Note: the PDK is modified. The flow below ran on IHP SG13G2 with a modified .lib file, in which the cells' delays, pin capacitances and power were randomly rescaled. The results are therefore not those of the original IHP SG13G2. The other PDK files (.lef, .gds, wire RC) are unchanged.

$ cat config.mk
export PLATFORM = ihp-sg13g2
export DESIGN_NAME = ffn_frame_buffer
export DESIGN_NICKNAME = d
export VERILOG_FILES = /design/src/rtl/ffn_frame_buffer_pkg.sv /design/src/rtl/ffn_buf_bank.sv /design/src/rtl/ffn_frame_buffer.sv
export SDC_FILE = /design/constraint.sdc
export NUM_CORES = 1
export LEC_CHECK = 0
export ABC_AREA = 1
export BUFFER_PORTS_ARGS = -buffer_cell sg13g2_buf_2
export CAP_MARGIN = 20
export CORE_ASPECT_RATIO = 0.9
export CORE_MARGIN = 20
export CORE_UTILIZATION = 30
export DETAILED_ROUTE_END_ITERATION = 8
export LIB_FILES = /design/modified/sg13g2_stdcell_typ_1p20V_25C.lib
export PLACE_DENSITY_LB_ADDON = 0.25
export SLEW_MARGIN = 20
export SYNTH_ARGS = -nofsm -noshare
export SYNTH_HDL_FRONTEND = slang
export SYNTH_SLANG_ARGS = --single-unit
export TNS_END_PERCENT = 5
$ cat constraint.sdc
create_clock -name clk -period 1.4 [get_ports clk]
set_clock_uncertainty 0.2 [all_clocks]
set_input_delay 0.42 -clock clk [delete_from_list [all_inputs] [get_ports clk]]
set_output_delay 0.42 -clock clk [all_outputs]
set_load 0.01 [all_outputs]
$ cat src/rtl/ffn_frame_buffer_pkg.sv
//==============================================================================
// Module : ffn_frame_buffer_pkg
// Brief  : Shared network sizing constants and write-FSM encodings for the
//          FFN ping-pong frame buffer.
// Rev    : 1.0  initial release
//==============================================================================
`default_nettype none

package ffn_frame_buffer_pkg;

  localparam int FFN_IN_BITWIDTH  = 7;
  localparam int FM_ADDR_BITWIDTH = 5;
  localparam int NP_MAX_COUNT     = 63;
  localparam int NUM_MM_BUFFER    = 2;

  typedef logic [1:0] wr_state_t;

  localparam wr_state_t c_ST_IDLE  = 2'd0;
  localparam wr_state_t c_ST_FILL  = 2'd1;
  localparam wr_state_t c_ST_STALL = 2'd2;

endpackage

`default_nettype wire

$ cat src/rtl/ffn_buf_bank.sv
//==============================================================================
// Module : ffn_buf_bank
// Brief  : One DEPTH x DATA_W frame bank, single write port, registered read.
// Rev    : 1.0  initial release
//==============================================================================
`default_nettype none

module ffn_buf_bank #(
  parameter int DATA_W = 8,
  parameter int DEPTH  = 64,
  parameter int ADDR_W = 6
) (
  input  logic              clk,
  input  logic              rst_n,
  input  logic              i_we,
  input  logic [ADDR_W-1:0] i_wr_addr,
  input  logic [DATA_W-1:0] i_wr_data,
  input  logic [ADDR_W-1:0] i_rd_addr,
  output logic [DATA_W-1:0] o_rd_data
);

  logic [DATA_W-1:0] r_mem [DEPTH];
  logic [DATA_W-1:0] r_rd_data;

  // Storage array is deliberately left unreset so it maps onto block RAM.
  always_ff @(posedge clk) begin
    if (i_we) begin
      r_mem[i_wr_addr] <= i_wr_data;
    end
  end

  always_ff @(posedge clk or negedge rst_n) begin
    if (!rst_n) begin
      r_rd_data <= '0;
    end else begin
      r_rd_data <= r_mem[i_rd_addr];
    end
  end

  assign o_rd_data = r_rd_data;

endmodule

`default_nettype wire

$ cat src/rtl/ffn_frame_buffer.sv
//==============================================================================
// Module : ffn_frame_buffer
// Brief  : Ping-pong feature-map buffer between conv/pool output and the FFN
//          accumulator. Optional checker enabled by FFN_BUF_OVR_CHK_EN.
// Rev    : 1.0  initial release
//==============================================================================
`default_nettype none

module ffn_frame_buffer
  import ffn_frame_buffer_pkg::*;
#(
  parameter int DATA_W = FFN_IN_BITWIDTH + 1,
  parameter int DEPTH  = NP_MAX_COUNT + 1,
  parameter int ADDR_W = FM_ADDR_BITWIDTH + 1
) (
  input  logic              clk,
  input  logic              rst_n,
  input  logic [DATA_W-1:0] i_pix_in,
  input  logic              i_pix_valid,
  output logic              o_pix_ready,
  input  logic [ADDR_W-1:0] i_buf_addr,
  output logic [DATA_W-1:0] o_feature_pixel,
  output logic              o_frame_rdy,
  input  logic              i_frame_release,
  output logic              o_ovr_err
);

  wr_state_t                 r_state;
  wr_state_t                 w_state_nxt;
  logic                      r_wr_bank;
  logic                      r_rd_bank;
  logic                      r_rd_sel;
  logic [ADDR_W-1:0]         r_wr_ptr;
  logic [NUM_MM_BUFFER-1:0]  r_full;
  logic [NUM_MM_BUFFER-1:0]  w_full_nxt;
  logic [NUM_MM_BUFFER-1:0]  w_bank_we;
  logic [DATA_W-1:0]         w_rd_data [NUM_MM_BUFFER];
  logic                      w_pix_ready;
  logic                      w_xfer;
  logic                      w_last;
  logic                      w_release;

  assign w_xfer    = i_pix_valid && w_pix_ready;
  assign w_last    = (r_wr_ptr == ADDR_W'(DEPTH - 1));
  assign w_release = i_frame_release && r_full[r_rd_bank];

  // Write FSM: state register
  always_ff @(posedge clk or negedge rst_n) begin
    if (!rst_n) begin
      r_state <= c_ST_IDLE;
    end else begin
      r_state <= w_state_nxt;
    end
  end

  // Write FSM: next state. The stall decision looks at the registered full
  // flag, so a release landing on the same edge still costs one stall cycle.
  always_comb begin
    w_state_nxt = r_state;
    case (r_state)
      c_ST_IDLE:  w_state_nxt = c_ST_FILL;
      c_ST_FILL: begin
        if (w_xfer && w_last && r_full[~r_wr_bank]) begin
          w_state_nxt = c_ST_STALL;
        end
      end
      c_ST_STALL: begin
        if (!r_full[r_wr_bank]) begin
          w_state_nxt = c_ST_FILL;
        end
      end
      default:    w_state_nxt = c_ST_IDLE;
    endcase
  end

  // Write FSM: outputs
  always_comb begin
    w_pix_ready = 1'b0;
    if (r_state == c_ST_FILL) begin
      w_pix_ready = 1'b1;
    end
  end

  always_comb begin
    w_full_nxt = r_full;
    if (w_release) begin
      w_full_nxt[r_rd_bank] = 1'b0;
    end
    if (w_xfer && w_last) begin
      w_full_nxt[r_wr_bank] = 1'b1;
    end
  end

  always_ff @(posedge clk or negedge rst_n) begin
    if (!rst_n) begin
      r_wr_ptr  <= '0;
      r_wr_bank <= 1'b0;
      r_rd_bank <= 1'b0;
      r_rd_sel  <= 1'b0;
      r_full    <= '0;
    end else begin
      r_rd_sel <= r_rd_bank;
      r_full   <= w_full_nxt;
      if (w_xfer) begin
        if (w_last) begin
          r_wr_ptr  <= '0;
          r_wr_bank <= ~r_wr_bank;
        end else begin
          r_wr_ptr <= r_wr_ptr + 1'b1;
        end
      end
      if (w_release) begin
        r_rd_bank <= ~r_rd_bank;
      end
    end
  end

  for (genvar b = 0; b < NUM_MM_BUFFER; b++) begin : g_bank
    assign w_bank_we[b] = w_xfer && (r_wr_bank == 1'(b));

    ffn_buf_bank #(
      .DATA_W (DATA_W),
      .DEPTH  (DEPTH),
      .ADDR_W (ADDR_W)
    ) u_bank (
      .clk       (clk),
      .rst_n     (rst_n),
      .i_we      (w_bank_we[b]),
      .i_wr_addr (r_wr_ptr),
      .i_wr_data (i_pix_in),
      .i_rd_addr (i_buf_addr),
      .o_rd_data (w_rd_data[b])
    );
  end

  // Both banks read every cycle; the delayed bank select picks the one that
  // was the read bank when the address was sampled.
  assign o_feature_pixel = w_rd_data[r_rd_sel];
  assign o_frame_rdy     = r_full[r_rd_bank];
  assign o_pix_ready     = w_pix_ready;

`ifdef FFN_BUF_OVR_CHK_EN
  logic              r_ovr_err;
  logic [ADDR_W:0]   r_stall_cnt;
  logic              w_stall_valid;
  logic              w_addr_oob;

  assign w_stall_valid = (r_state == c_ST_STALL) && i_pix_valid;
  assign w_addr_oob    = ({1'b0, i_buf_addr} >= (ADDR_W+1)'(DEPTH));

  always_ff @(posedge clk or negedge rst_n) begin
    if (!rst_n) begin
      r_stall_cnt <= '0;
      r_ovr_err   <= 1'b0;
    end else begin
      if (!w_stall_valid) begin
        r_stall_cnt <= '0;
      end else if (r_stall_cnt != (ADDR_W+1)'(DEPTH)) begin
        r_stall_cnt <= r_stall_cnt + 1'b1;
      end
      if ((i_frame_release && !o_frame_rdy) ||
          (w_addr_oob && o_frame_rdy) ||
          (w_stall_valid && (r_stall_cnt == (ADDR_W+1)'(DEPTH)))) begin
        r_ovr_err <= 1'b1;
      end
    end
  end

  assign o_ovr_err = r_ovr_err;
`else
  assign o_ovr_err = 1'b0;
`endif

endmodule

`default_nettype wire

$ cat ihp-sg13g2_excerpts/config.mk
# Excerpt of ihp-sg13g2/config.mk
# The design's config.mk overrides what is set with ?=.
export DONT_USE_CELLS += \
sg13g2_lgcp_1 \
sg13g2_sighold \
sg13g2_slgcp_1 \
sg13g2_dfrbp_2
export MIN_ROUTING_LAYER    ?= Metal2
export MAX_ROUTING_LAYER    ?= Metal5
$ cat ihp-sg13g2_excerpts/tech.lef
# Excerpt of ihp-sg13g2/lef/sg13g2_tech.lef
LAYER Metal1
  TYPE ROUTING ;
  DIRECTION HORIZONTAL ;
  PITCH 0.42 ;
  WIDTH 0.16 ;
END Metal1
LAYER Metal2
  TYPE ROUTING ;
  DIRECTION VERTICAL ;
  PITCH 0.48 ;
  WIDTH 0.20 ;
END Metal2
LAYER Metal3
  TYPE ROUTING ;
  DIRECTION HORIZONTAL ;
  PITCH 0.42 ;
  WIDTH 0.20 ;
END Metal3
LAYER Metal4
  TYPE ROUTING ;
  DIRECTION VERTICAL ;
  PITCH 0.48 ;
  WIDTH 0.20 ;
END Metal4
LAYER Metal5
  TYPE ROUTING ;
  DIRECTION HORIZONTAL ;
  PITCH 0.42 ;
  WIDTH 0.20 ;
END Metal5
# Excerpt of ihp-sg13g2/lef/sg13g2_stdcell.lef
SITE CoreSite
  CLASS CORE ;
  SIZE 0.48 BY 3.78 ;
END CoreSite
$ cat ihp-sg13g2_excerpts/setRC.tcl
# Excerpt of ihp-sg13g2/setRC.tcl
# kohm/um and pF/um, for estimates until the routed wires are extracted.
set_layer_rc -layer Metal2 -resistance 2.53519E-03 -capacitance 1.69121E-04
set_layer_rc -layer Metal3 -resistance 1.54329E-03 -capacitance 1.82832E-04
set_layer_rc -layer Metal4 -resistance 6.31424E-04 -capacitance 1.66454E-04
set_layer_rc -layer Metal5 -resistance 6.84051E-04 -capacitance 8.57431E-05
set_wire_rc -signal -resistance 2.07259E-03 -capacitance 1.73072E-04
set_wire_rc -clock -resistance 2.48603E-03 -capacitance 1.44812E-04
$ cat ihp-sg13g2_excerpts/modified/cells.lib
/* modified .lib: these are not the original PDK's values */
/* Excerpt of the modified library that the flow read. It holds, for a selection of cell families,
   the type with the most instances after synthesis of the first run. Some cells of the worst setup
   path after layout of the first run are included. Some of that path's arcs have their delay table,
   with only the index points near the path's slews and loads. Where several tables fit an arc's
   edges, the slowest sets its delay; tables that set no delay on this path are left out. The other
   tables are samples, cut to their first index points. Other cells, attributes and tables are
   omitted. */
/* /design/modified/sg13g2_stdcell_typ_1p20V_25C.lib (modified) */
library (sg13g2_stdcell_typ_1p20V_25C) {
  delay_model : table_lookup;
  capacitive_load_unit (1,pf);
  leakage_power_unit : "1pW";
  time_unit : "1ns";
  voltage_unit : "1V";
  nom_voltage : 1.2;
  power_lut_template (POWER_7x7ds1) {
    variable_1 : input_transition_time;
    variable_2 : total_output_net_capacitance;
  }
  lu_table_template (TIMING_DELAY_7x7ds1) {
    variable_1 : input_net_transition;
    variable_2 : total_output_net_capacitance;
  }
  power_lut_template (passive_POWER_7x1ds1) {
    variable_1 : input_transition_time;
  }
  cell (sg13g2_a21oi_1) {
    area : 9.072;
    cell_leakage_power : 140.807;
    pin (Y) {
      direction : "output";
      function : "!((A1*A2)+B1)";
      timing () {
        related_pin : "A1";
        timing_sense : negative_unate;
        timing_type : combinational;
        cell_rise (TIMING_DELAY_7x7ds1) {
          index_1 ("0.0186, 0.0966, 0.174");
          index_2 ("0.001, 0.0234, 0.039");
          values ( \
            "0.0501939, 0.191212, 0.287548", \
            "0.0777331, 0.225943, 0.322732", \
            "0.0928082, 0.255144, 0.353164" \
          );
        }
      }
      internal_power () {
        related_pin : "B1";
        rise_power (POWER_7x7ds1) {
          index_1 ("0.0186, 0.0966");
          index_2 ("0.001, 0.0234, 0.039");
          values ( \
            "0.00218273, 0.00261823, 0.00257806", \
            "0.00212488, 0.00237601, 0.00242276" \
          );
        }
      }
    }
    pin (A1) {
      direction : "input";
      capacitance : 0.00277281;
    }
    pin (A2) {
      direction : "input";
      capacitance : 0.00280553;
    }
    pin (B1) {
      direction : "input";
      capacitance : 0.00264803;
    }
  }
  cell (sg13g2_buf_1) {
    area : 7.2576;
    pin (X) {
      direction : "output";
      function : "A";
      timing () {
        related_pin : "A";
        timing_sense : positive_unate;
        timing_type : combinational;
        cell_rise (TIMING_DELAY_7x7ds1) {
          index_1 ("0.0186, 0.0966, 0.174");
          index_2 ("0.001, 0.0234, 0.039");
          values ( \
            "0.0412517, 0.0957114, 0.13188", \
            "0.0688687, 0.123859, 0.160086", \
            "0.086144, 0.141747, 0.177905" \
          );
        }
      }
    }
    pin (A) {
      direction : "input";
      capacitance : 0.00190125;
    }
  }
  cell (sg13g2_buf_8) {
    area : 23.5872;
    cell_leakage_power : 727.325;
    pin (X) {
      direction : "output";
      function : "A";
      timing () {
        related_pin : "A";
        timing_sense : positive_unate;
        timing_type : combinational;
        cell_rise (TIMING_DELAY_7x7ds1) {
          index_1 ("0.0186, 0.0966, 0.174");
          index_2 ("0.001, 0.1872, 0.312");
          values ( \
            "0.0463724, 0.10683, 0.14324", \
            "0.0777532, 0.139187, 0.175473", \
            "0.0981691, 0.161232, 0.19744" \
          );
        }
        cell_fall (TIMING_DELAY_7x7ds1) {
          index_1 ("0.0186, 0.0966, 0.174");
          index_2 ("0.001, 0.1872, 0.312");
          values ( \
            "0.0523239, 0.106725, 0.136371", \
            "0.0831643, 0.138569, 0.168265", \
            "0.103698, 0.160899, 0.190607" \
          );
        }
      }
    }
    pin (A) {
      direction : "input";
      capacitance : 0.00719526;
    }
  }
  cell (sg13g2_dfrbpq_1) {
    area : 48.9888;
    cell_leakage_power : 515.621;
    pin (Q) {
      direction : "output";
      function : "IQ";
      timing () {
        related_pin : "CLK";
        timing_sense : non_unate;
        timing_type : rising_edge;
        cell_rise (TIMING_DELAY_7x7ds1) {
          index_1 ("0.0186, 0.0966, 0.174");
          index_2 ("0.001, 0.0234");
          values ( \
            "0.164128, 0.232634", \
            "0.203577, 0.272687", \
            "0.23053, 0.299513" \
          );
        }
      }
    }
    pin (CLK) {
      direction : "input";
      capacitance : 0.00243732;
      internal_power () {
        rise_power (passive_POWER_7x1ds1) {
          index_1 ("0.0186, 0.0966");
          values ( \
            "0.0111573, 0.0107671" \
          );
        }
      }
    }
    pin (D) {
      direction : "input";
      capacitance : 0.00124927;
    }
    pin (RESET_B) {
      direction : "input";
      capacitance : 0.00447626;
    }
    ff (IQ,IQN) {
      clear : "RESET_B'";
      clocked_on : "CLK";
      next_state : "D";
    }
  }
  cell (sg13g2_inv_1) {
    area : 5.4432;
    cell_leakage_power : 49.1425;
    pin (Y) {
      direction : "output";
      function : "!(A)";
      timing () {
        related_pin : "A";
        timing_sense : negative_unate;
        timing_type : combinational;
        cell_rise (TIMING_DELAY_7x7ds1) {
          index_1 ("0.0186, 0.0966");
          index_2 ("0.001, 0.0234, 0.039");
          values ( \
            "0.0189195, 0.0781051, 0.117886", \
            "0.0366467, 0.117189, 0.158555" \
          );
        }
      }
    }
    pin (A) {
      direction : "input";
      capacitance : 0.00346961;
    }
  }
  cell (sg13g2_mux2_1) {
    area : 18.144;
    cell_leakage_power : 275.9;
    pin (X) {
      direction : "output";
      function : "(!S*A0)+(S*A1)";
    }
    pin (A0) {
      direction : "input";
      capacitance : 0.00294738;
    }
    pin (A1) {
      direction : "input";
      capacitance : 0.00305769;
    }
    pin (S) {
      direction : "input";
      capacitance : 0.00535333;
    }
  }
  cell (sg13g2_mux2_2) {
    area : 19.9584;
    pin (X) {
      direction : "output";
      function : "(!S*A0)+(S*A1)";
      timing () {
        related_pin : "S";
        timing_sense : negative_unate;
        timing_type : combinational;
        when : "(A0 * !A1)";
        cell_fall (TIMING_DELAY_7x7ds1) {
          index_1 ("0.0186, 0.0966");
          index_2 ("0.001, 0.0468");
          values ( \
            "0.139165, 0.207542", \
            "0.168186, 0.236782" \
          );
        }
      }
    }
    pin (A0) {
      direction : "input";
      capacitance : 0.0029384;
    }
    pin (A1) {
      direction : "input";
      capacitance : 0.00304779;
    }
    pin (S) {
      direction : "input";
      capacitance : 0.00534471;
    }
  }
  cell (sg13g2_nand2_1) {
    area : 7.2576;
    cell_leakage_power : 91.8075;
    pin (Y) {
      direction : "output";
      function : "!(A*B)";
      timing () {
        related_pin : "A";
        timing_sense : negative_unate;
        timing_type : combinational;
        cell_rise (TIMING_DELAY_7x7ds1) {
          index_1 ("0.0186, 0.0966, 0.174");
          index_2 ("0.001, 0.0234, 0.039");
          values ( \
            "0.0240811, 0.0920719, 0.137902", \
            "0.0463279, 0.137284, 0.184748", \
            "0.0574301, 0.173106, 0.22624" \
          );
        }
      }
    }
    pin (A) {
      direction : "input";
      capacitance : 0.00282821;
    }
    pin (B) {
      direction : "input";
      capacitance : 0.00291856;
    }
  }
  cell (sg13g2_nor2_1) {
    area : 7.2576;
    cell_leakage_power : 94.5328;
    pin (Y) {
      direction : "output";
      function : "!(A+B)";
      timing () {
        related_pin : "A";
        timing_sense : negative_unate;
        timing_type : combinational;
        cell_rise (TIMING_DELAY_7x7ds1) {
          index_1 ("0.0186, 0.0966, 0.174");
          index_2 ("0.001, 0.0234, 0.039");
          values ( \
            "0.0272661, 0.112396, 0.170752", \
            "0.0426469, 0.132626, 0.191179", \
            "0.0510042, 0.150277, 0.209577" \
          );
        }
      }
      internal_power () {
        related_pin : "B";
        rise_power (POWER_7x7ds1) {
          index_1 ("0.0186, 0.0966");
          index_2 ("0.001, 0.0234, 0.039");
          values ( \
            "0.00173909, 0.00206437, 0.00206633", \
            "0.00167415, 0.00186717, 0.00189482" \
          );
        }
      }
    }
    pin (A) {
      direction : "input";
      capacitance : 0.00285824;
    }
    pin (B) {
      direction : "input";
      capacitance : 0.00274392;
    }
  }
  cell (sg13g2_o21ai_1) {
    area : 9.072;
    cell_leakage_power : 97.5128;
    pin (Y) {
      direction : "output";
      function : "!((A1+A2)*B1)";
      timing () {
        related_pin : "A1";
        timing_sense : negative_unate;
        timing_type : combinational;
        cell_rise (TIMING_DELAY_7x7ds1) {
          index_1 ("0.0186, 0.0966, 0.174");
          index_2 ("0.001, 0.0234");
          values ( \
            "0.0461206, 0.154303", \
            "0.0657903, 0.176662", \
            "0.07858, 0.195798" \
          );
        }
      }
    }
    pin (A1) {
      direction : "input";
      capacitance : 0.0034727;
    }
    pin (A2) {
      direction : "input";
      capacitance : 0.00344082;
    }
    pin (B1) {
      direction : "input";
      capacitance : 0.00330592;
    }
  }
  cell (sg13g2_tiehi) {
    area : 7.2576;
    cell_leakage_power : 55.1628;
    pin (L_HI) {
      direction : "output";
      function : "1";
    }
  }
  cell (sg13g2_xnor2_1) {
    area : 14.5152;
    cell_leakage_power : 181.133;
    pin (Y) {
      direction : "output";
      function : "!(A^B)";
      timing () {
        related_pin : "A";
        timing_sense : non_unate;
        timing_type : combinational;
        cell_rise (TIMING_DELAY_7x7ds1) {
          index_1 ("0.0186, 0.0966");
          index_2 ("0.001, 0.0234, 0.039");
          values ( \
            "0.0348135, 0.119306, 0.176862", \
            "0.0524402, 0.139893, 0.197683" \
          );
        }
      }
    }
    pin (A) {
      direction : "input";
      capacitance : 0.00550935;
    }
    pin (B) {
      direction : "input";
      capacitance : 0.00498654;
    }
  }
}
(results with the modified .lib)
Yosys cells after proc, flatten, opt, wreduce, memory -nomap -nowiden
Memory sizes are Yosys's and may differ from the RTL's. A register that Yosys moved wholly into a read port is not among the register bits.
Cells that the tools add are included.
{ "totals": {"input_bits": 18, "out_inout_bits": 11, "n_memories": 2, "romBits": 0, "ramBits": 1024, "latch_bits": 0, "wordCells": 63, "regBits": 13} }
{ "memory_table": {"columns": ["memory", "words", "width", "read_ports", "rd_clocked_by_memory_dff", "write_ports", "line_no", "source"], "rows": [
  ["g_bank[0].u_bank.r_mem", 64, 8, 1, 1, 1, "ffn_buf_bank.sv:22", "logic [DATA_W-1:0] r_mem [DEPTH];"],
  ["g_bank[1].u_bank.r_mem", 64, 8, 1, 1, 1, "ffn_buf_bank.sv:22", null]
]} }
{ "op_classes": {"div_mod_pow": 0, "n_addsub": 1, "magnitude_cmp": 6, "shifts": 0, "n_eq_ne": 5, "muxes": 24, "reduce_logical": 13, "bitwise_logic": 6, "n_mul": 0} }
{ "ops": {"columns": ["cell", "n"], "rows": [
  ["8-bit 2-to-1 mux", 3],
  ["1-bit 2-to-1 mux", 13],
  ["1-bit logical AND", 8],
  ["2-bit 2-to-1 mux", 4],
  ["6-bit by 1-bit adder with 6-bit output, second input constant", 1],
  ["6-bit == test, second input constant", 1],
  ["1-bit by 2-bit less-than comparator with 1-bit output, second input constant", 3],
  ["6-bit 2-to-1 mux", 1],
  ["2-bit case mux with 3 select lines", 1],
  ["2-bit inequality test, second input constant", 2],
  ["2-bit AND reduction", 2],
  ["2-bit AND", 1],
  ["1-bit demux with 1-bit select", 2],
  ["2-bit by 1-bit == test with 1-bit output, second input constant", 1],
  ["2-bit == test, second input constant", 1],
  ["1-bit >= comparator, second input constant", 2],
  ["2-bit >= comparator, second input constant", 1],
  ["1-bit zero test", 2],
  ["2-bit zero test", 1],
  ["1-bit inverter", 2],
  ["1-bit inverter with 2-bit output", 1],
  ["2-bit inverter", 1],
  ["2-bit bitwise OR", 1]
]} }

Depth between registers and ports, before layout
Gate-level depths: netlist of the first run.
{ "logic_depth": {"depth_word": 9, "mapped_depth": 15, "ltp_nobuf": 13} }

Modules after synthesis
A second synthesis of the first run with hierarchy kept.
{ "hier_totals": {"cells_unflattened": 6092, "hier_area_um2": 107818.9} }
{ "by_module_without_submodules": {"columns": ["module", "area_per_inst_um2", "n_inst", "cells_per_inst", "seq_area_each_um2"], "rows": [
  ["ffn_buf_bank", 53241.8, 2, 3003, 25474.2],
  ["ffn_frame_buffer", 1335.4, 1, 86, 636.9]
]} }

Worst setup path after synthesis of the first run
Ideal clock, no wire load.
{ "synth_timing": {"path_kind": "input -> register", "start": "input port i_buf_addr[2]", "end": "register g_bank[1].u_bank.r_rd_data[7] (read register of g_bank[1].u_bank.r_mem)", "setup_ns": 0.121, "slack_ns": 0.069, "cell_stages": 12, "required_ns": 1.079, "t_arrival_ns": 1.010, "path_buffers": 4, "cell_sequence": "buf_8 -> inv_2 -> buf_4 -> buf_4 -> buf_4 -> nor2b_1 -> nor3_1 -> nor3_1 -> nor3_1 -> nor3_1 -> nor3_1 -> nor2_1"} }
{ "synth_rtl": {"columns": ["element", "line_no", "source"], "rows": [
  ["from (decl)", "ffn_frame_buffer.sv:21", "input logic [ADDR_W-1:0] i_buf_addr,"],
  ["to (decl)", "ffn_buf_bank.sv:23", "logic [DATA_W-1:0] r_rd_data;"]
]} }

Worst setup path in the final report of the first run
{ "layout_timing": {"start": "register r_rd_sel", "end": "output port o_feature_pixel[3]"} }
{ "layout_between": {"elab_chain_cells": 4} }
{ "layout_lines": {"columns": ["element", "line_no", "source"], "rows": [
  ["from (decl)", "ffn_frame_buffer.sv:32", "logic r_rd_sel;"],
  ["from (signal assigned)", "ffn_frame_buffer.sv:102", "r_rd_sel <= r_rd_bank;"],
  ["1-bit inverter with 2-bit output (implied by the code)", "ffn_frame_buffer.sv:138", "assign o_feature_pixel = w_rd_data[r_rd_sel];"],
  ["8-bit 2-to-1 mux (implied by the code) (3 in series)", "ffn_frame_buffer.sv:138", null],
  ["to (decl)", "ffn_frame_buffer.sv:22", "output logic [DATA_W-1:0] o_feature_pixel,"]
]} }
No other way between the ends. The select of a mux whose other input is x is not followed.

Use of the excerpt's cells after synthesis of the first run
{ "synth_cell_usage": {"columns": ["cell", "n", "total_area_um2"], "rows": [
  ["nor2_1", 2080, 15095.8],
  ["dfrbpq_1", 1053, 51585.2],
  ["a21oi_1", 1018, 9235.3],
  ["buf_8", 271, 6392.1],
  ["buf_1", 197, 1429.7],
  ["nand2_1", 74, 537.1],
  ["o21ai_1", 45, 408.2],
  ["inv_1", 39, 212.3],
  ["mux2_1", 8, 145.2],
  ["xnor2_1", 5, 72.6],
  ["tiehi", 1, 7.3],
  ["types not in the excerpt (15)", 1344, 12430.4],
  ["total", 6135, 97551.2]
]} }

Cell delays on the worst setup path of the routed design of the first run
Loads are pin plus wire capacitance. Wire resistance can move a delay away from a plain table lookup.
{ "layout_path_start": {"path_kind": "register -> output", "launch_clock_arrival_ns": 0.3346} }
{ "layout_arcs": {"columns": ["cell", "pins", "edges", "input_wire_delay_ns", "in_slew_ns", "load_cap_pF", "arc_delay_ns"], "rows": [
  ["dfrbpq_1", "CLK -> Q", "rise -> rise", 0.0000, 0.0193, 0.0078, 0.1852],
  ["buf_8", "A -> X", "rise -> rise", 0.0000, 0.0438, 0.1004, 0.0845],
  ["buf_1", "A -> X", "rise -> rise", 0.0082, 0.0546, 0.0069, 0.0683],
  ["mux2_2", "S -> X", "rise -> fall", 0.0000, 0.0315, 0.0244, 0.1785],
  ["buf_8", "A -> X", "fall -> fall", 0.0008, 0.0604, 0.0146, 0.0728]
]} }
{ "layout_path_end": {"t_arrival_ns": 0.9333, "required_ns": 0.7800, "slack_ns": -0.1533} }

(results with the modified .lib)
==> results of run 1 <==
synthesized netlist by cell type:
cell,count,share of area (%)
a22oi_1,1,0.011
inv_2,8,0.060
inv_4,1,0.011
nor2_1,2080,15
inv_1,39,0.22
nor3_1,913,8.5
nor2b_2,1,0.013
xnor2_1,5,0.074
buf_4,26,0.39
buf_1,197,1.5
nor3_2,3,0.050
dfrbpq_1,1053,53
o21ai_1,45,0.42
tiehi,1,0.0074
nand3_1,2,0.019
nand2_1,74,0.55
buf_2,142,1.3
buf_16,2,0.093
nand2b_1,2,0.019
nor2_2,1,0.011
tielo,1,0.0074
nor2b_1,236,2.2
a21oi_1,1018,9.5
mux2_1,8,0.15
nand2_2,5,0.056
buf_8,271,6.6
per-stage QoR:
stage / hold slack (ns) / cell area (um^2) / power [mW] / utilization [%] / TNS [ns]
floorplan: -0.0009008 / 105000 / 65.62 / - / 0
global placement: 0.05935 / 106900 / 69.49 / 33.16 / -245.66
detailed placement: 0.06370 / 106900 / 69.90 / 33.16 / -256.80
CTS: 0.05245 / 116700 / 98.97 / 36.22 / -3.534
global route: 0.08275 / 122100 / 104.2 / 37.89 / -59.58
finish: 0.07971 / 122100 / 100.2 / 37.90 / -3.107
layout by cell type, fill, tap and decap left out:
cell type,n
nor2_1,1905
dfrbpq_1,1044
tiehi,1024
nor3_1,896
a21oi_1,825
buf_2,584
buf_1,549
nor2b_1,236
buf_16,220
buf_8,213
a21oi_2,193
nor2_2,176
nand2_1,71
o21ai_1,45
inv_1,38
buf_4,37
nor3_2,20
dfrbpq_2,9
nand2_2,8
mux2_2,8
inv_4,5
inv_2,5
xnor2_1,5
dlygate4sd3_1,3
antennanp,2
nand3_1,2
nand2b_1,2
nor2b_2,1
a22oi_1,1
tielo,1
metal layers:
metal | up-vias | part of all wire (%)
Metal5 | - | 0.078
Metal3 | 619 | 50
Metal1 | 23938 | -
Metal4 | 12 | 2.4
Metal2 | 20784 | 48
power by group through the flow:
stage	Combinational [mW]	Sequential, mW	Clock, mW
2_1_floorplan	9.01	56.6	0
3_3_place_gp	11.6	57.9	0
3_5_place_dp	11.9	58.0	0
4_1_cts	12.3	57.8	28.8
5_1_grt	15.6	58.5	30.0
6_report	13.8	57.8	28.6
state kept, by name (all words and copies together) (netlist names):
name,count
r_rd_bank,1
r_full,2
g_bank.u_bank.r_mem,1024
r_wr_bank,1
g_bank.u_bank.o_rd_data,16
r_rd_sel,1
r_state,2
r_wr_ptr,6
cell families (layout without fill, tap and decap cells):
| group | after synthesis | after routing |
|---|---|---|
| AND/OR/NAND/NOR | 3317 | 3317 |
| AO/OA/AOI/OAI | 1064 | 1064 |
| flip-flops | 1053 | 1053 |
| buffers and inverters | 686 | 1654 |
| multiplexers | 8 | 8 |
| XOR/XNOR | 5 | 5 |
| other | 2 | 1027 |
final timing paths:
kind	endpoint	from	slack [ns]	depth (start not counted)
hold reg to reg	g_bank[1].u_bank.r_mem[32][0]$_DFFE_PP_	g_bank[1].u_bank.r_mem[32][0]$_DFFE_PP_	0.08	2
setup reg to reg	g_bank[1].u_bank.r_mem[21][0]$_DFFE_PP_	r_state[0]$_DFFE_PN0P_	-0.05	12
min in group asynchronous	g_bank[0].u_bank.o_rd_data[1]$_DFF_PN0_	rst_n	0.20	1
setup / recovery	o_feature_pixel[3]	r_rd_sel$_DFF_PN0_	-0.15	4
max in group asynchronous	g_bank[1].u_bank.o_rd_data[0]$_DFF_PN0_	rst_n	0.56	2
hold / removal	g_bank[1].u_bank.r_mem[32][0]$_DFFE_PP_	g_bank[1].u_bank.r_mem[32][0]$_DFFE_PP_	0.08	2
worst max-delay path, stage by stage (launching register included):
cell and delay [ns]:
dfrbpq_1 0.19, buf_8 0.08, buf_1 0.07, mux2_2 0.18, buf_8 0.07
cell type report:
type | count | area (um^2)
diodes | 2 | 10.89
clock buffers | 186 | 8415
fillers | 20448 | 200200
inverters | 48 | 297.6
multi-input cells | 4394 | 37930
flip-flops and latches | 1053 | 51600
tie cells | 1025 | 7439
repair buffers | 1420 | 16460
what timing repair did:
item,4_1_cts,5_1_grt
setup endpoints to repair,823,985
setup buffers,4,22
resized for setup,253,730
endpoints found under the hold margin,5,0
pin swaps,4,14
hold buffers,3,0
==> impl_results.md, run 1 <==
- VDD IR max: 0.01450 V
- Synthesized area: 0.09755 mm^2
- Die width: 641.1 um
- Cells after Synth: 6135
- Clk sinks: 1053
- Mux cell area share after synthesis: 0.1488%
- Sw Share: 19.59%
- Max Fclk: 0.6438 GHz
- Synthesis-to-finish area growth: 25.21%
- GRT Util Overall: 7.969%
- CTS tree: done
- DR vias/cell: 5.580
- Final setup viols: 79
- Yosys cell types: 26
- Final Hold Viols: 0
- Status: complete, but fails checks
- Worst-margin pin slew: 0.3821 ns
- Metal3 WL post-DR: 117300 um
- CP Max Fanout: 8
- Clock Latency Late Sink: 0.33 ns
- Crit Path Class: flop to output port
- Arrival @ worst endpoint: 0.93 ns
- IO Count: 29
- Tmin final: 1.553 ns
- Pins over their slew limit: 0
- Die Ht: 581.0 um
- Largest net degree at the start of global routing: 17
- DP Cell Count: 7912
- Gr ovfl total: 0
- Share of cells above drive strength 1: 18.20%
- DP Worst Slack: -0.6598 ns
- Crit. End Element: output port
- Remaining antenna violation count after routing: 0
- First-pass GRT wire length: 345700 um
- Busiest layer in global routing: Metal2
- Routed WL: 236100 um
- Setup slack after layout: -0.1533 ns
- CTS Buf Count: 181
- Leak: 12780 nW
- GPL Wtd Cong: 0.4847
- Metal3 Usage GRT: 14.70%
- Initial core utilization: 30.27%
- Max-fanout violation count: 1
- Warnings, synthesis: 1
- Clk buf depth: 4
- Post-synthesis simple-gate area fraction: 26.88%
- First-pass DRT Iterations: 4
- Failing checks: max-fanout violations, negative setup slack
- Power per cell area: 820.2 mW/mm^2
- Routed via count: 45353
- DRC violation count after routing: 0
- Syn_area_per_cell: 15.90 um^2
- Metal4 Use GR: 0.2072%
- Hold Crit Class: flop to flop
- Clock transition at path regs: 0.02 ns
- XOR/XNOR share of the synthesized area: 0.07440%
- Initial DRC count: 2028
- Root Driver: buf_16
- Maxcap violations: 0
- Seq pwr share: 57.7%
- RSZ-0062 raised after global routing: true
- Compound-Gate Fraction of Synth Area: 9.897%
- HPWL after DPL: 185700 um
- Comb pwr share: 13.8%
- Die Area: 0.3725 mm^2
- Metal4 WL: 5565 um
- Cell Int Power: 80.54 mW
- Sw Pwr: 19.63 mW
- Layout Nets: 8141
- Well Taps: 0
- Period utilisation layout: 110.9%
- Buffers on Ports: 27
- Htree depth: 5
- Worst Setup Start Kind: flop
- Rows: 142
- Core area: 0.3223 mm^2
- Number of global-route vias before repair: 47164
- Initial antenna violation count: 1
- Synth Register Bits: 1053
- Routed wire per std cell: 29.05 um
- GR Layer Usage Metal2: 17.15%
- DRT Metal2 WL: 113100 um
- Register area share after synthesis: 52.88%
- Final Instance Count excl. Fillers: 8128
- Worst path required time: 0.78 ns
- Clk pwr share: 28.5%
- Slew HR: 84.76%
- Largest family of logic cells by synthesized area: simple AND/OR/NAND/NOR gates
Note: power is estimated with default switching activity, not from simulation.
==> inputs of run 2 (changes only) <==
--- a/config.mk
+++ b/config.mk
@@ -13,7 +13,6 @@
 export CORE_UTILIZATION = 30
 export DETAILED_ROUTE_END_ITERATION = 8
 export LIB_FILES = /design/modified/sg13g2_stdcell_typ_1p20V_25C.lib
-export PLACE_DENSITY_LB_ADDON = 0.25
 export SLEW_MARGIN = 20
 export SYNTH_ARGS = -nofsm -noshare
 export SYNTH_HDL_FRONTEND = slang
(results with the modified .lib)
==> impl_results.md, run 2 (same netlist as run 1, synthesis figures left out) <==
- Commonest cells after routing, fill and taps aside: nor2_1, dfrbpq_1, tiehi, a21oi_1, nor3_1
- Failing checks: max-fanout violations, negative setup slack
- Period utilisation layout: 107.9%
- Routed WL: 222400 um
- Die Area: 0.3725 mm^2
- Die width: 641.1 um
- Number of global-route vias before repair: 46930
- Commonest non-fill, non-tap cell in the layout: nor2_1
- RSZ-0062 raised after global routing: true
- Maxcap violations: 0
- Crit. End Element: flop
- Clock Latency Late Sink: 0.34 ns
- Arrival @ worst endpoint: 1.52 ns
- Well Taps: 0
- Synthesis-to-finish area growth: 19.33%
- Clk sinks: 1053
- Clk buf depth: 4
- Final Hold Viols: 0
- GPL Wtd Cong: 0.5230
- Remaining antenna violation count after routing: 0
- ANT cells: 0
- DR vias/cell: 5.711
- CTS tree: done
- Root Driver: buf_16
- Setup slack after layout: -0.1113 ns
- TNS Setup: -1.858 ns
- Core area: 0.3223 mm^2
- Design Power: 98.62 mW
- Crit Path Class: input port to flop
- CP Max Fanout: 8
- Buffers on Ports: 27
- Largest net degree at the start of global routing: 17
- Rows: 142
- First-pass DRT Iterations: 7
- Pins over their slew limit: 0
- Max reg flops: 1024
- Status: complete, but fails checks
- Layout Nets: 8095
- Initial core utilization: 30.27%
- Delay of the slowest critical-path stage: 0.12 ns
- CTS Buf Count: 181
- Routed wire per std cell: 27.52 um
- First-pass GRT wire length: 333100 um
- Fin area: 0.1164 mm^2
- HPWL after DPL: 176500 um
- Worst-margin pin slew: 0.2843 ns
- Max-fanout violation count: 1
- Leak: 12970 nW
- Die Ht: 581.0 um
- Slew HR: 88.66%
- Max Fclk: 0.6617 GHz
- GRT Util Overall: 7.524%
- Worst Setup Start Kind: input port
- Power per cell area: 847.1 mW/mm^2
- DRC violation count after routing: 0
- VDD IR max: 0.01398 V
- Initial DRC count: 2208
- Clock transition at path regs: 0.02 ns
- Crit-path leading delay family: buffers and inverters
- CP Cell Sequence: buf_2, buf_4, buf_4, buf_4, buf_2, buf_2, nor2_1, nor3_1, nor2_1, o21ai_1, nor2b_1, nor3_1, nor3_1, nor2_1
- Tmin final: 1.511 ns
- IO Count: 29
- Gr ovfl total: 0
- Share of cells above drive strength 1: 13.34%
- Initial antenna violation count: 2
- Worst path required time: 1.41 ns
- Hold Crit Class: flop to flop
- Htree depth: 5
- Crit-path slowest cell: buf_2
- Buf/Inv on CP: 6
- Fin util: 36.12%
- Largest Register: g_bank.u_bank.r_mem
- DP Worst Slack: -0.7292 ns
- Routed via count: 46149
- Post-DP Area: 0.1066 mm^2
- Final setup viols: 31
## run 2: worst paths after layout
check	from	endpoint	slack, ns	depth (start not counted)
setup / recovery	i_buf_addr[2]	g_bank[0].u_bank.o_rd_data[0]$_DFF_PN0_	-0.11	14
hold / removal	g_bank[1].u_bank.r_mem[56][1]$_DFFE_PP_	g_bank[1].u_bank.r_mem[56][1]$_DFFE_PP_	0.08	2
setup reg to reg	r_wr_ptr[2]$_DFFE_PN0P_	g_bank[1].u_bank.r_mem[45][0]$_DFFE_PP_	0.01	9
hold reg to reg	g_bank[1].u_bank.r_mem[56][1]$_DFFE_PP_	g_bank[1].u_bank.r_mem[56][1]$_DFFE_PP_	0.08	2
max in group asynchronous	rst_n	r_wr_bank$_DFFE_PN0P_	0.56	2
min in group asynchronous	rst_n	r_wr_ptr[3]$_DFFE_PN0P_	0.20	1
## run 2: cell type report
class / count / area, um^2
repair buffers: 1374 / 12190
tie cells: 1025 / 7439
clock inverters: 1 / 5.443
multi-input cells: 4394 / 36480
fillers: 20575 / 205900
inverters: 48 / 292.1
flip-flops and latches: 1053 / 51600
clock buffers: 186 / 8401
## run 2: worst min-delay path: stages (launching register included)
cell and delay, ns:
dfrbpq_1 0.17, nor2_1 0.04, a21oi_1 0.03
## run 2: metal layers
layer | vias up | GRT usage [%] | routed length [um]
Metal5 | - | 0.01164 | 474
Metal4 | 35 | 0.1896 | 7453
Metal3 | 1075 | 13.53 | 108700
Metal2 | 21242 | 16.62 | 105700
Metal1 | 23797 | - | -
## run 2: what timing repair did
item	4_1_cts	5_1_grt
hold buffers	1	0
setup buffers	5	3
pin swaps	2	2
resized for setup	85	176
endpoints found under the setup margin	214	594
endpoints found under the hold margin	1	0
## run 2: stage by stage
stage | cells | hold slack (ns)
global placement | 7884 | 0.07329
CTS | 8078 | 0.01430
floorplan | 7158 | -0.0009008
detailed placement | 7885 | 0.07471
global route | 8081 | 0.03374
finish | 8081 | 0.08113
## run 2: power breakdown
part / internal [mW] / total [mW] / switching, mW
combinational: 5.27 / 12.4 / 7.10
clock: 19.6 / 28.4 / 8.75
sequential: 54.5 / 57.9 / 3.30
total: 79.4 / 98.6 / 19.2
==> inputs of run 3 (changes only) <==
==> constraint.sdc (replaced) <==
create_clock -name clk -period 1.7 [get_ports clk]
set_clock_uncertainty 0.2 [all_clocks]
set_input_delay 0.51 -clock clk [delete_from_list [all_inputs] [get_ports clk]]
set_output_delay 0.51 -clock clk [all_outputs]
set_load 0.01 [all_outputs]
(results with the modified .lib)
==> impl_results.md, run 3 (same netlist as run 1, synthesis figures left out) <==
- Setup slack after layout: -0.04727 ns
- GRT Util Overall: 7.597%
- Largest Register: g_bank.u_bank.r_mem
- Initial core utilization: 30.27%
- Arrival @ worst endpoint: 1.75 ns
- Routed via count: 45909
- Maxcap violations: 0
- Period utilisation layout: 102.8%
- Routed WL: 223900 um
- Tmin final: 1.747 ns
- Power per cell area: 706.1 mW/mm^2
- Gr ovfl total: 0
- DRC violation count after routing: 0
- Number of global-route vias before repair: 46941
- Die width: 641.1 um
- Largest net degree at the start of global routing: 17
- Worst-margin pin slew: 0.3451 ns
- Layout Nets: 8031
- Core area: 0.3223 mm^2
- DR vias/cell: 5.727
- Die Ht: 581.0 um
- Initial antenna violation count: 2
- TNS Setup: -0.06534 ns
- Rows: 142
- VDD IR max: 0.02560 V
- Pins over their slew limit: 0
- Design Power: 80.93 mW
- Htree depth: 5
- Max reg flops: 1024
- Slew HR: 86.24%
- Final setup viols: 2
- Status: complete, but fails checks
- Clock Latency Late Sink: 0.33 ns
- CTS tree: done
- Hold Crit Class: flop to flop
- Max-fanout violation count: 1
- HPWL after DPL: 177300 um
- Root Driver: buf_16
- Final Hold Viols: 0
- ANT cells: 0
- IO Count: 29
- Failing checks: max-fanout violations, negative setup slack
- CTS Buf Count: 181
- Worst Setup Start Kind: input port
- Clk sinks: 1053
- Crit. End Element: flop
- Remaining antenna violation count after routing: 0
- Leak: 13020 nW
- Routed wire per std cell: 27.93 um
- Commonest cells after routing, fill and taps aside: nor2_1, dfrbpq_1, tiehi, a21oi_1, nor3_1
- Clock transition at path regs: 0.02 ns
- Hold Slack: 0.07104 ns
- Die Area: 0.3725 mm^2
- Buffers on Ports: 27
- Share of cells above drive strength 1: 10.98%
- RSZ-0062 raised after global routing: true
- Clk buf depth: 4
- Post-DP Area: 0.1061 mm^2
- First-pass DRT Iterations: 5
- Well Taps: 0
- CTS hold repair buffers: 0
- Worst path required time: 1.70 ns
- Initial DRC count: 2136
- GPL Wtd Cong: 0.4968
- First-pass GRT wire length: 336000 um
- Max Fclk: 0.5723 GHz
- Fin area: 0.1146 mm^2
- Synthesis-to-finish area growth: 17.49%
- CP Max Fanout: 8
- Postcts setup bufs: 0
- Commonest non-fill, non-tap cell in the layout: nor2_1
- Crit Path Class: input port to flop
run 3: cell types whose count changed in the layout (fill, tap and decap cells not counted), sizes merged:
cell	before	now
buf	1559	1496
dlygate4sd3	1	0
inv	49	48
run 3: stage by stage:
stage / util (%) / std cells / worst slack, ns
6_report: 35.56 / 8016 / -0.04727
5_1_grt: 35.56 / 8016 / -0.07270
4_1_cts: 35.54 / 8016 / -0.03066
3_5_place_dp: 32.92 / 7830 / -0.5853
3_3_place_gp: 32.91 / 7828 / -0.4686
2_1_floorplan: - / 7158 / 0.2785
run 3: layout make-up:
cell class / instances / area [um^2]
fill: 20671 / 207700
sequential: 1053 / 51590
multi-input combinational: 4394 / 36140
timing repair buffer: 1310 / 10750
clock buffer: 186 / 8415
tie: 1025 / 7439
inverter: 48 / 286.7
run 3: timing repair:
action | in CTS | in global routing
pin swaps | 0 | 1
gates resized for setup | 13 | 12
setup endpoints to repair | 12 | 23
run 3: report_power, final:
group          switching (mW)  internal (mW)
sequential               2.71           44.9
clock                    7.22           16.2
combinational            5.77           4.11
total                    15.7           65.2
run 3: per-layer routing:
| metal | GRT usage [%] | wire length [um] | vias to the layer above | share of wire (%) |
|---|---|---|---|---|
| Metal1 | - | - | 23673 | - |
| Metal2 | 16.70 | 105700 | 21274 | 47 |
| Metal3 | 13.75 | 111000 | 943 | 50 |
| Metal4 | 0.1764 | 7081 | 19 | 3.2 |
| Metal5 | 0 | 90 | - | 0.040 |
run 3: final timing paths:
check | startpoint | endpoint | slack (ns) | cells after the start
max | i_buf_addr[2] | g_bank[0].u_bank.o_rd_data[4]$_DFF_PN0_ | -0.05 | 15
min | r_rd_bank$_DFFE_PN0P_ | r_rd_sel$_DFF_PN0_ | 0.07 | 0
max reg2reg | r_wr_ptr[0]$_DFFE_PN0P_ | g_bank[0].u_bank.r_mem[32][3]$_DFFE_PP_ | 0.16 | 9
min in group asynchronous | rst_n | r_full[1]$_DFF_PN0_ | 0.28 | 1
max in group asynchronous | rst_n | g_bank[0].u_bank.o_rd_data[6]$_DFF_PN0_ | 0.82 | 2
min reg2reg | r_rd_bank$_DFFE_PN0P_ | r_rd_sel$_DFF_PN0_ | 0.07 | 0
run 3: critical path, stage by stage:
cell    delay [ns]
buf_2         0.11
inv_4         0.12
buf_4         0.14
buf_2         0.09
buf_2         0.11
buf_2         0.12
buf_1         0.06
nor2_1        0.02
nor3_1        0.06
nor3_1        0.03
nor3_1        0.10
nor3_1        0.05
nor3_1        0.12
nor2_1        0.06
inv_1         0.04
